<file path="config.mk">
export PLATFORM = asap7
export DESIGN_NAME = lsu_mem_port_flat
export DESIGN_NICKNAME = d
export VERILOG_FILES = /design/src/rtl/lsu_mem_port_if.sv /design/src/rtl/lsu_mem_port.sv /design/src/flat_wrapper.sv
export SDC_FILE = /design/constraint.sdc
export NUM_CORES = 1
export LEC_CHECK = 0
export ABC_AREA = 1
export BUFFER_PORTS_ARGS = -buffer_cell BUFx2_ASAP7_75t_R
export CAP_MARGIN = 20
export CORE_AREA = 1 1 11.6 14.4
export CORNER = TC
export DETAILED_ROUTE_END_ITERATION = 10
export DIE_AREA = 0 0 12.6 15.4
export HOLD_SLACK_MARGIN = 6.0
export PLACE_DENSITY_LB_ADDON = 0.08
export SLEW_MARGIN = 20
export SYNTH_ARGS = -nofsm -noshare
export SYNTH_HDL_FRONTEND = slang
export SYNTH_SLANG_ARGS = --single-unit
</file>
<file path="constraint.sdc">
# times in ps, capacitances in fF
create_clock -name clk -period 330 [get_ports clk]
set_input_delay 33 -clock clk [delete_from_list [all_inputs] [get_ports clk]]
set_output_delay 33 -clock clk [all_outputs]
set_load 5 [all_outputs]
</file>
<file path="src/rtl/lsu_mem_port_if.sv">
// Bundle of pipeline request/response and memory data-port signals around the LSU.
// master = pipeline plus memory side; slave = the load/store unit itself.
interface lsu_mem_port_if;
    logic        req_valid;
    logic        req_ready;
    logic        req_we;
    logic [2:0]  req_funct3;
    logic [31:0] req_addr;
    logic [31:0] req_wdata;

    logic        resp_valid;
    logic        resp_ready;
    logic [31:0] resp_rdata;
    logic        resp_err;

    logic [31:0] mem_addr;
    logic        mem_ren;
    logic        mem_wen;
    logic [31:0] mem_wdata;
    logic [3:0]  mem_mask;
    logic [31:0] mem_rdata;

    modport master (
        output req_valid, req_we, req_funct3, req_addr, req_wdata, resp_ready, mem_rdata,
        input  req_ready, resp_valid, resp_rdata, resp_err,
               mem_addr, mem_ren, mem_wen, mem_wdata, mem_mask
    );

    modport slave (
        input  req_valid, req_we, req_funct3, req_addr, req_wdata, resp_ready, mem_rdata,
        output req_ready, resp_valid, resp_rdata, resp_err,
               mem_addr, mem_ren, mem_wen, mem_wdata, mem_mask
    );
endinterface

</file>
<file path="src/rtl/lsu_mem_port.sv">
// RV32I load/store unit driving the data port of a synchronous memory: byte masks,
// lane replication, load extraction with sign/zero extension, and a held response.
module lsu_mem_port #(
    parameter int READ_LATENCY = 1
) (
    input logic          clk,
    input logic          rst_n,
    lsu_mem_port_if.slave bus
);

    typedef enum logic [1:0] {
        IDLE = 2'd0,
        WAIT = 2'd1,
        RESP = 2'd2
    } state_t;

    localparam logic [2:0] LAT = 3'(READ_LATENCY);

    state_t      state_reg, state_next;
    logic [2:0]  cnt_reg, cnt_next;
    logic [2:0]  funct3_reg, funct3_next;
    logic [1:0]  off_reg, off_next;
    logic [31:0] rdata_reg, rdata_next;
    logic        err_reg, err_next;

    logic        accept;
    logic        access_err;
    logic        load_issue;
    logic        store_issue;
    logic [7:0]  rd_byte [4];
    logic [7:0]  wr_byte [4];
    logic [7:0]  sel_byte;
    logic [15:0] sel_half;
    logic [31:0] load_value;
    logic [3:0]  mask_raw;

    // Ready is gated by rst_n so nothing is accepted or strobed while reset is held.
    assign bus.req_ready = rst_n & (state_reg == IDLE);
    assign accept        = bus.req_valid & bus.req_ready;
    assign load_issue    = accept & ~bus.req_we & ~access_err;
    assign store_issue   = accept &  bus.req_we & ~access_err;

    assign bus.mem_addr  = {bus.req_addr[31:2], 2'b00};
    assign bus.mem_ren   = load_issue;
    assign bus.mem_wen   = store_issue;

    // Per-lane store replication and read-lane split.
    genvar gi;
    generate
        for (gi = 0; gi < 4; gi++) begin : g_lane
            assign rd_byte[gi] = bus.mem_rdata[8*gi +: 8];
            assign wr_byte[gi] = (bus.req_funct3[1:0] == 2'd0) ? bus.req_wdata[7:0] :
                                 (bus.req_funct3[1:0] == 2'd1) ? bus.req_wdata[8*(gi%2) +: 8] :
                                                                 bus.req_wdata[8*gi +: 8];
            assign bus.mem_wdata[8*gi +: 8] = store_issue ? wr_byte[gi] : 8'h00;
        end
    endgenerate

    always_comb begin
        mask_raw = 4'b1111;
        case (bus.req_funct3[1:0])
            2'd0:    mask_raw = 4'b0001 << bus.req_addr[1:0];
            2'd1:    mask_raw = 4'b0011 << bus.req_addr[1:0];
            default: mask_raw = 4'b1111;
        endcase
    end

    assign bus.mem_mask = store_issue ? mask_raw : 4'b0000;

    // Alignment and encoding check for the request currently on the bus.
    always_comb begin
        access_err = 1'b0;
        if (bus.req_we) begin
            case (bus.req_funct3)
                3'd0:    access_err = 1'b0;
                3'd1:    access_err = bus.req_addr[0];
                3'd2:    access_err = |bus.req_addr[1:0];
                default: access_err = 1'b1;
            endcase
        end else begin
            case (bus.req_funct3)
                3'd0, 3'd4: access_err = 1'b0;
                3'd1, 3'd5: access_err = bus.req_addr[0];
                3'd2:       access_err = |bus.req_addr[1:0];
                default:    access_err = 1'b1;
            endcase
        end
    end

    // Lane extraction uses the funct3/offset captured at accept, not the live request.
    assign sel_byte = rd_byte[off_reg];
    assign sel_half = off_reg[1] ? bus.mem_rdata[31:16] : bus.mem_rdata[15:0];

    always_comb begin
        load_value = 32'h0;
        case (funct3_reg)
            3'd0:    load_value = {{24{sel_byte[7]}}, sel_byte};
            3'd4:    load_value = {24'h0, sel_byte};
            3'd1:    load_value = {{16{sel_half[15]}}, sel_half};
            3'd5:    load_value = {16'h0, sel_half};
            3'd2:    load_value = bus.mem_rdata;
            default: load_value = 32'h0;
        endcase
    end

    always_comb begin
        state_next  = state_reg;
        cnt_next    = cnt_reg;
        funct3_next = funct3_reg;
        off_next    = off_reg;
        rdata_next  = rdata_reg;
        err_next    = err_reg;
        case (state_reg)
            IDLE: begin
                if (accept) begin
                    if (access_err) begin
                        state_next = RESP;
                        rdata_next = 32'h0;
                        err_next   = 1'b1;
                    end else if (bus.req_we) begin
                        state_next = RESP;
                        rdata_next = 32'h0;
                        err_next   = 1'b0;
                    end else begin
                        state_next  = WAIT;
                        cnt_next    = 3'd1;
                        funct3_next = bus.req_funct3;
                        off_next    = bus.req_addr[1:0];
                    end
                end
            end
            WAIT: begin
                if (cnt_reg == LAT) begin
                    state_next = RESP;
                    rdata_next = load_value;
                    err_next   = 1'b0;
                end else begin
                    cnt_next = cnt_reg + 3'd1;
                end
            end
            RESP: begin
                if (bus.resp_ready) begin
                    state_next = IDLE;
                end
            end
            default: state_next = IDLE;
        endcase
    end

    always_ff @(posedge clk or negedge rst_n) begin
        if (!rst_n) begin
            state_reg  <= IDLE;
            cnt_reg    <= 3'd0;
            funct3_reg <= 3'd0;
            off_reg    <= 2'd0;
            rdata_reg  <= 32'h0;
            err_reg    <= 1'b0;
        end else begin
            state_reg  <= state_next;
            cnt_reg    <= cnt_next;
            funct3_reg <= funct3_next;
            off_reg    <= off_next;
            rdata_reg  <= rdata_next;
            err_reg    <= err_next;
        end
    end

    assign bus.resp_valid = (state_reg == RESP);
    assign bus.resp_rdata = rdata_reg;
    assign bus.resp_err   = err_reg;

endmodule

</file>
<file path="src/flat_wrapper.sv">
// flat-port wrapper written by rule: the top's interface ports become plain ports
module lsu_mem_port_flat 
#(
    parameter int READ_LATENCY = 1
)
  (clk, rst_n, bus_req_valid, bus_req_we, bus_req_funct3, bus_req_addr, bus_req_wdata, bus_resp_ready, bus_mem_rdata, bus_req_ready, bus_resp_valid, bus_resp_rdata, bus_resp_err, bus_mem_addr, bus_mem_ren, bus_mem_wen, bus_mem_wdata, bus_mem_mask);
  lsu_mem_port_if bus_i ();
  input logic clk;
  input logic rst_n;
  input wire logic [$bits(bus_i.req_valid)-1:0] bus_req_valid;
  input wire logic [$bits(bus_i.req_we)-1:0] bus_req_we;
  input wire logic [$bits(bus_i.req_funct3)-1:0] bus_req_funct3;
  input wire logic [$bits(bus_i.req_addr)-1:0] bus_req_addr;
  input wire logic [$bits(bus_i.req_wdata)-1:0] bus_req_wdata;
  input wire logic [$bits(bus_i.resp_ready)-1:0] bus_resp_ready;
  input wire logic [$bits(bus_i.mem_rdata)-1:0] bus_mem_rdata;
  output wire logic [$bits(bus_i.req_ready)-1:0] bus_req_ready;
  output wire logic [$bits(bus_i.resp_valid)-1:0] bus_resp_valid;
  output wire logic [$bits(bus_i.resp_rdata)-1:0] bus_resp_rdata;
  output wire logic [$bits(bus_i.resp_err)-1:0] bus_resp_err;
  output wire logic [$bits(bus_i.mem_addr)-1:0] bus_mem_addr;
  output wire logic [$bits(bus_i.mem_ren)-1:0] bus_mem_ren;
  output wire logic [$bits(bus_i.mem_wen)-1:0] bus_mem_wen;
  output wire logic [$bits(bus_i.mem_wdata)-1:0] bus_mem_wdata;
  output wire logic [$bits(bus_i.mem_mask)-1:0] bus_mem_mask;
  assign bus_i.req_valid = bus_req_valid;
  assign bus_i.req_we = bus_req_we;
  assign bus_i.req_funct3 = bus_req_funct3;
  assign bus_i.req_addr = bus_req_addr;
  assign bus_i.req_wdata = bus_req_wdata;
  assign bus_i.resp_ready = bus_resp_ready;
  assign bus_i.mem_rdata = bus_mem_rdata;
  assign bus_req_ready = bus_i.req_ready;
  assign bus_resp_valid = bus_i.resp_valid;
  assign bus_resp_rdata = bus_i.resp_rdata;
  assign bus_resp_err = bus_i.resp_err;
  assign bus_mem_addr = bus_i.mem_addr;
  assign bus_mem_ren = bus_i.mem_ren;
  assign bus_mem_wen = bus_i.mem_wen;
  assign bus_mem_wdata = bus_i.mem_wdata;
  assign bus_mem_mask = bus_i.mem_mask;
  lsu_mem_port #(.READ_LATENCY(READ_LATENCY)) u_core (.clk(clk), .rst_n(rst_n), .bus(bus_i));
endmodule
</file>
==> results.md, run 1 <==
* M2 wire length at 488 microns
* Antenna Nets Post-Route at 0
* Nets at 866
* Outcome: finished clean
* Slew Limit Fails at 0
* Chip width at roughly 13 microns
* FP Rows at 49
* Routed M4 length at 175 microns
* Minimum clock period at 326 ps
* Synth warn at 1
* # Max-Cap Violations at 0
* Final HPWL DP at 1240 microns
* Placement Cell Area at 82.0 sq um
* Root Buffer: BUFx4
* Post-route DRC at 0
* Routed wire per std cell at 1.78 microns
* Core Area at 139 sq um
* IO Port Bufs at 146
* Avg Cell Area, Syn at 0.115 sq um
* Die footprint at 194 sq um
* Seq/Total Area, Yosys at 23.2%
* Hold Violations, Final at 0
* Final setup fails at 0
* Period utilisation layout at 98.8%
* Clock net sink count at 43
* Cell taking the most area after synthesis: DFFASRHQNx1
* Largest register FFs at 32
* Critical Path Start Type: flip-flop
* CP Max Fanout at 3
* Leak at approximately 62 nW
* Number of global-route vias before repair at 5239
* Vias at around 5300
* Slew margin rel. at 59.1%
* Share of post-route cells with drive strength above 1 at 33.1%
* Final wirelength at 1530 microns
* Critical path capture point type: output port
* Yosys reg bits at 43
* Floorplan die height at 15.4 microns
* Register area at 16.3 sq um
* Avg Vias per Cell at 6.22
* Global route overflow at 0
* Cell Pwr Density at 16900 nW/um^2
* Worst min path class: in2reg
* R2r setup slk at 27 ps
* Largest cells by area after synthesis: DFFASRHQNx1, AOI21x1, NOR2x1, NAND2x1, BUFx2
* CP arrival at 293 ps
* Post-synth top area share at 23.2%
* Diodes inserted at 0
* Synth Cell Area at 70.3 sq um
* Clock buffer count from CTS at 5
* First-pass GRT wire length at 2530 microns
* CTS tree: done
* Starting density of the core at 50.5%
* Fin area at 84.4 sq um
* Final Util at 60.6%
* Crit Path Class: reg2out
* Routed wl M3 at 755 microns
* Worst hold slack at 7.83 ps
* Filler instances at approximately 790
* Max IR drop VDD at 8.81 mV
* IO Pins at 209
* Largest net degree at the start of global routing at 44
* Worst slew pin tran at 131 ps
* H-tree depth at 2
* Max frequency at just over 3000 MHz
* Total chip power at 1.42 mW
* Total global-route track usage at 9.75%
* Reg clk slew, reported paths at 26 ps
* WP data required at 297 ps
* RePlAce Congestion at 0.603
* P&R area growth vs syn at 20.0%
* Detailed Route Iter0 Violations at 92
* Area occupied by multi-input gates at 44.1 sq um
* Synth unique cells at 24
* Clock skew at 3.53 ps
* Clock Latency Late Sink at 59 ps
* TritonRoute pass-1 iters at 2
* Synth Instances at 611
* CTS max path bufs at 2
* RSZ-0062 raised after global routing: yes
cells in the mapped netlist, drive strengths merged:
master	n
AOI21	112
OR3	3
OAI21	19
OA21	18
OA211	8
NAND2	81
TIELO	1
INV	92
NOR2	109
NOR3	26
AO21	8
AND2	7
DFFASRHQN	43
TIEHI	1
AND3	5
NAND3	7
BUF	71
critical path: stages, from the launching register on:
cell         delay (ps)
DFFASRHQNx1          66
AND3x4               34
NAND2x2              10
OR3x2                47
BUFx3                25
INVx2                 8
OA21x2               22
BUFx6f               19
metal layers:
metal  vias to the layer above  global-route usage, %  part of all wire [%]
M1                        2136                      -                     -
M2                        2750                   19.3                    32
M3                         303                   19.5                    49
M4                         124                   4.53                    11
M5                          36                   3.98                   6.8
M6                           0                  0.752                  0.59
M7                           -                      0                     0
kinds of logic after synthesis:
group	after synthesis	synth area share, %
compound gates	165	26.7
simple gates	238	35.8
flops	43	23.2
buf+inv	163	14.2
other cells	2	0.124
area by class of cell:
type	count	area share (%)
clock buffers	6	0.846
clock inverters	1	0.121
inverters	92	4.85
multi-input cells	403	52.3
flip-flops and latches	43	19.3
well taps	98	3.39
tie cells	45	2.33
repair buffers	172	16.9
final timing paths:
check	cells past startpoint	end	start
worst max-delay path	7	bus_mem_mask[0]	u_core.state_reg[1]
worst min-delay path	3	u_core.funct3_reg[0]	bus_req_funct3[0]
worst max register to register	9	u_core.bus.resp_rdata[2]	u_core.state_reg[0]
worst min register to register	1	u_core.funct3_reg[2]	u_core.funct3_reg[2]
max in group asynchronous	2	u_core.bus.resp_rdata[2]	rst_n
min in group asynchronous	2	u_core.bus.resp_rdata[12]	rst_n
per-stage QoR:
stage,setup slack [ps],TNS [ps],cells
4_1_cts,-3.92,-22.8,858
3_5_place_dp,39.0,0,846
2_1_floorplan,13.8,0,654
3_3_place_gp,43.5,0,846
6_report,4.00,0,860
5_1_grt,-4.35,-5.63,860
timing repair:
action                                 4_1_cts  5_1_grt
endpoints found under the hold margin        3        0
resized for setup                           20       26
hold buffers                                 3        0
pin swaps                                    1        3
cloned                                       1        0
setup buffers                                1        2
setup endpoints to repair                   35       35
cell usage in the layout, fill, tap and decap left out, drive strengths merged:
cell type and n:
AND2 7, AND3 5, AO21 8, AOI21 112
BUF 178, DFFASRHQN 43, INV 93, NAND2 81
NAND3 7, NOR2 109, NOR3 26, OA21 18
OA211 8, OAI21 19, OR3 3, TIEHI 43
TIELO 2
where the power goes:
part	internal (mW)	total, mW	switching (mW)
sequential	0.266	0.305	0.0388
clock	0.0422	0.0965	0.0543
combinational	0.328	1.02	0.692
Note: power is estimated with default switching activity, not from simulation.
==> run 2, diff against run 1 <==
==> constraint.sdc (replaced) <==
# times in ps, capacitances in fF
create_clock -name clk -period 330 [get_ports clk]
set_input_delay 33 -clock clk [delete_from_list [all_inputs] [get_ports clk]]
set_output_delay 33 -clock clk [all_outputs]
set_load 1 [all_outputs]
==> results.md, run 2 (same netlist as run 1, synthesis figures left out) <==
* Final HPWL DP at approximately 1300 microns
* R2r setup slk at 15 ps
* Largest net degree at the start of global routing at 44
* WP data required at 297 ps
* Starting density of the core at 50.5%
* Cell Pwr Density at between 15000 and 20000 nW/um^2
* Diodes inserted at 0
* IO Pins at around 210
* Critical path capture point type: output port
* Max IR drop VDD at 8.39 mV
* Most common cell after layout, fill and taps aside: BUFx2
* CTS tree: done
* First-pass GRT wire length at 2510 microns
* Share of post-route cells with drive strength above 1 at 33.1%
* Register area at about 16 sq um
* Final wirelength at about 1500 microns
* Hold Violations, Final at 0
* Post-route DRC at 0
* Global route overflow at 0
* P&R area growth vs syn at 18.7%
* Avg Vias per Cell at about 6.2
* WHS Endpoint: u_core.funct3_reg[0]
* RePlAce Congestion at slightly below 0.6
* Area occupied by multi-input gates at around 44 sq um
* Clock Latency Late Sink at between 50 and 60 ps
* CP Max Fanout at 18
* Reg clk slew, reported paths at around 27 ps
* Detailed Route Iter0 Violations at 64
* FP Rows at 49
* CP arrival at around 290 ps
* Clock buffer count from CTS at 5
* Die footprint at 194 sq um
* H-tree depth at 2
* RSZ-0062 raised after global routing: yes
* IO Port Bufs at 146
* Filler instances at 849
* Clock skew at 3.54 ps
* Place WS at ~35 ps
* Final WS setup at approximately 7 ps
* # Max-Cap Violations at 0
* Leak at 58.9 nW
* Worst slew pin tran at around 140 ps
* Root Buffer: BUFx4
* Final setup fails at 0
* Slew margin rel. at 55.8%
* RR Endpoint: u_core.bus.resp_rdata[2]
* Most frequent cells in the layout: BUFx2, AOI21x1, INVx1
* Period utilisation layout at 97.9%
* Vias at 5383
* Core Area at 139 sq um
* Outcome: finished clean
* Slew Limit Fails at 0
* Worst hold slack at 7.99 ps
* R2R depth at 10
* Chip width at 12.6 microns
* Crit Path Class: reg2out
* Total global-route track usage at 9.73%
* Max frequency at 3100 MHz
* Min-Delay Startpoint: bus_req_funct3[0]
* Routed wire per std cell at 1.79 microns
* Reg-to-Reg Start: u_core.state_reg[0]
* Antenna Nets Post-Route at 0
* Nets at 868
* Largest register FFs at 32
* CTS max path bufs at 2
* Clock net sink count at 43
* Cells on Worst Hold Path at 3
* Floorplan die height at 15.4 microns
* Minimum clock period at 323 ps
* Number of global-route vias before repair at 5277
* Worst min path class: in2reg
* TritonRoute pass-1 iters at 2
* Critical Path Start Type: flip-flop
## run 2: cell types whose count changed in the layout (fill, tap and decap cells not counted)
cell | before | now
NAND2x1 | 78 | 79
NAND2x2 | 3 | 2
AND3x2 | 0 | 1
BUFx6f | 7 | 6
BUFx3 | 48 | 18
AND3x4 | 1 | 0
BUFx2 | 114 | 149
BUFx12f | 2 | 0
## run 2: critical path, cell delays in order (launching register included)
cell and delay, ps:
DFFASRHQNx1 63, AND3x2 35, NAND2x1 15, OR3x2 44, BUFx10 32, NOR2x1 14
BUFx2 21
## run 2: cell type report
class	count	share of cell area, %
sequential	43	19.5
clock inverter	1	0.122
clock buffer	6	0.856
tie	45	2.36
multi-input combinational	403	52.6
timing repair buffer	174	16.2
inverter	92	4.91
tap	98	3.42
## run 2: power breakdown
group	leakage [nW]	internal, mW	switching [mW]	total (mW)
Sequential	7.41	0.266	0.0401	0.307
Clock	1.03	0.0422	0.0539	0.0961
Combinational	50.5	0.323	0.590	0.913
Total	58.9	0.632	0.684	1.32
## run 2: repair_timing
| item | CTS | global route |
|---|---|---|
| hold endpoints to repair | 3 | 0 |
| gates cloned | 1 | 0 |
| hold buffers | 3 | 0 |
| pin swaps | 1 | 1 |
| setup buffers | 2 | 2 |
| endpoints found under the setup margin | 36 | 35 |
| gates resized for setup | 4 | 1 |
## run 2: worst max path at each step
stage / from / end / slack, ps / cells after the start
global route: u_core.state_reg[0] / bus_mem_wdata[22] / -4 / 6
floorplan: u_core.funct3_reg[0] / u_core.bus.resp_rdata[21] / 33 / 8
finish: u_core.state_reg[1] / bus_mem_wdata[30] / 7 / 6
global placement: u_core.state_reg[1] / bus_mem_wdata[21] / 38 / 6
detailed placement: u_core.funct3_reg[1] / u_core.bus.resp_rdata[17] / 35 / 7
CTS: u_core.state_reg[1] / bus_mem_wdata[18] / 4 / 6
## run 2: through the flow
stage	area (sq um)	instances	utilization (%)	power (mW)	TNS [ps]
3_5_place_dp	81.9	847	58.8	1.22	0
4_1_cts	83.3	860	59.8	1.32	0
3_3_place_gp	81.9	847	58.8	1.21	0
6_report	83.5	862	59.9	1.32	0
2_1_floorplan	72.2	654	-	1.09	0
5_1_grt	83.5	862	59.9	1.38	-41.2
## run 2: layer usage
metal	vias up	track usage [%]	wire length (microns)
M7	-	0	0
M6	2	0.752	10
M5	38	3.44	94
M4	109	4.78	177
M3	303	20.2	776
M2	2791	18.6	485
M1	2140	-	-
==> run 3, diff against run 2 <==
Settings changed: CORE_AREA 1 1 11.6 14.4 to 1 1 11.2 13.9, DIE_AREA 0 0 12.6 15.4 to 0 0 12.2 14.9.
Clock period 330 ps to 410 ps, I/O delays scaled along.
==> results.md, run 3 (same netlist as run 1, synthesis figures left out) <==
* RSZ-0062 raised after global routing: no
* P&R area growth vs syn at 16.6%
* Slew margin rel. at 48.3%
* Reg power frac at 23.9%
* Max frequency at 2560 MHz
* Place WS at just over 50 ps
* Clock buffer count from CTS at 5
* Worst min path class: in2reg
* Most frequent cells in the layout: BUFx2, AOI21x1, INVx1
* Largest net degree at the start of global routing at 44
* Crit Path Class: reg2out
* Fin area at 82.0 sq um
* Reported net switching power at 548 uW
* Total global-route track usage at 10.0%
* FP Rows at 47
* Final setup fails at 0
* IO Pins at roughly 210
* H-tree depth at 2
* Reg clk slew, reported paths at 30 ps
* WP data required at 369 ps
* Max IR drop VDD at 5.88 mV
* Minimum clock period at 390 ps
* First-pass GRT wire length at 2410 microns
* Clock Latency Late Sink at 60 ps
* Vias at 5309
* Sw Ratio at 52.3%
* # Max-Cap Violations at 0
* Clock skew at 4.36 ps
* Worst slew pin tran at 165 ps
* Most common cell after layout, fill and taps aside: BUFx2
* Critical Path Start Type: flip-flop
* Post-route DRC at 0
* Leak at 56.2 nW
* TritonRoute pass-1 iters at 4
* Share of post-route cells with drive strength above 1 at a little under a third
* Core Area at 129 sq um
* Nets at 855
* # hold bufs at CTS at 1
* Placement Cell Area at 81.1 sq um
* Post-CTS Resized at 0
* Combinational power share at 68.5%
* Clk pwr share at under 10%
* Detailed Route Iter0 Violations at 100
* Starting density of the core at between 50% and 60%
* Final Util at 63.7%
* Sum of negative setup slack at 0 ps
* Final wirelength at 1480 microns
* CTS max path bufs at 2
* Final HPWL DP at 1210 microns
* CP arrival at 349 ps
* Period utilisation layout at between 90% and 100%
* Post-CTS Setup Inserts at 0
* Routed wl M3 at 754 microns
* Number of global-route vias before repair at 5261
* Hold Violations, Final at 0
* CTS tree: done
* Cell-internal power at 499 uW
* Chip width at 12.2 microns
* Critical path capture point type: output port
* Die footprint at 182 sq um
* Global route overflow at 0
* Routed wire per std cell at 1.75 microns
* Largest register FFs at 32
* Diodes inserted at 0
* Routed M4 length at 149 microns
* Root Buffer: BUFx4
* Antenna Nets Post-Route at 0
* Outcome: finished clean
* Cell Pwr Density at 12800 nW/um^2
* Avg Vias per Cell at around 6.3
* Clock net sink count at 43
* CP Max Fanout at 33
* Floorplan die height at 14.9 microns
* M2 wire length at between 400 and 500 microns
* Total chip power at 1.05 mW
* RePlAce Congestion at around 0.58
* Slew Limit Fails at 0
* IO Port Bufs at 146
* Final WS setup at 20.0 ps
-- run 3: changes by cell type in the layout (fill, tap and decap cells not counted), sizes merged --
cell  delta
INV      +1
BUF     -13
-- run 3: final timing paths --
kind / from / end / slack, ps / cells after the start
min in group asynchronous: rst_n / u_core.cnt_reg[0] / 13 / 2
setup reg to reg: u_core.state_reg[1] / u_core.bus.resp_rdata[0] / 91 / 6
max in group asynchronous: rst_n / u_core.bus.resp_rdata[0] / 350 / 2
setup / recovery: u_core.state_reg[1] / bus_mem_wdata[10] / 20 / 6
hold reg to reg: u_core.bus.resp_rdata[18] / u_core.bus.resp_rdata[18] / 68 / 3
hold / removal: bus_req_funct3[2] / u_core.funct3_reg[2] / 7 / 3
-- run 3: layout make-up --
type / count / area (sq um)
fill: 768 / 46.8
multi-input combinational: 403 / 43.9
sequential: 43 / 16.3
timing repair buffer: 161 / 12.1
inverter: 92 / 4.10
tap: 94 / 2.74
tie: 45 / 1.97
clock buffer: 6 / 0.685
clock inverter: 2 / 0.190
-- run 3: worst max-delay path, cell delays in order (launching register included) --
cell	delay (ps)
DFFASRHQNx1	88
AND3x1	42
NAND2x1	17
OR3x1	48
BUFx6f	44
NOR2x1	18
BUFx2	22
-- run 3: layer usage --
layer  track usage [%]  part of all wire (%)  vias up
M7                   0                     0        -
M6               0.604                  0.41        0
M5                4.03                   6.4       32
M4                3.78                    10      114
M3                21.2                    51      288
M2                19.3                    32     2760
M1                   -                     -     2115
-- run 3: power groups by stage --
| stage | Clock (mW) | Sequential (mW) | Combinational [mW] |
|---|---|---|---|
| finish | 0.0795 | 0.251 | 0.717 |
| global route | 0.0841 | 0.254 | 0.757 |
| CTS | 0.0803 | 0.251 | 0.723 |
| detailed placement | 0 | 0.255 | 0.721 |
| global placement | 0 | 0.254 | 0.713 |
| floorplan | 0 | 0.243 | 0.636 |
-- run 3: per-stage QoR --
step | hold slack (ps) | cells
6_report | 7.21 | 846
5_1_grt | 8.66 | 846
4_1_cts | 7.60 | 846
3_3_place_gp | 67.4 | 837
3_5_place_dp | 68.5 | 837
2_1_floorplan | 19.8 | 654
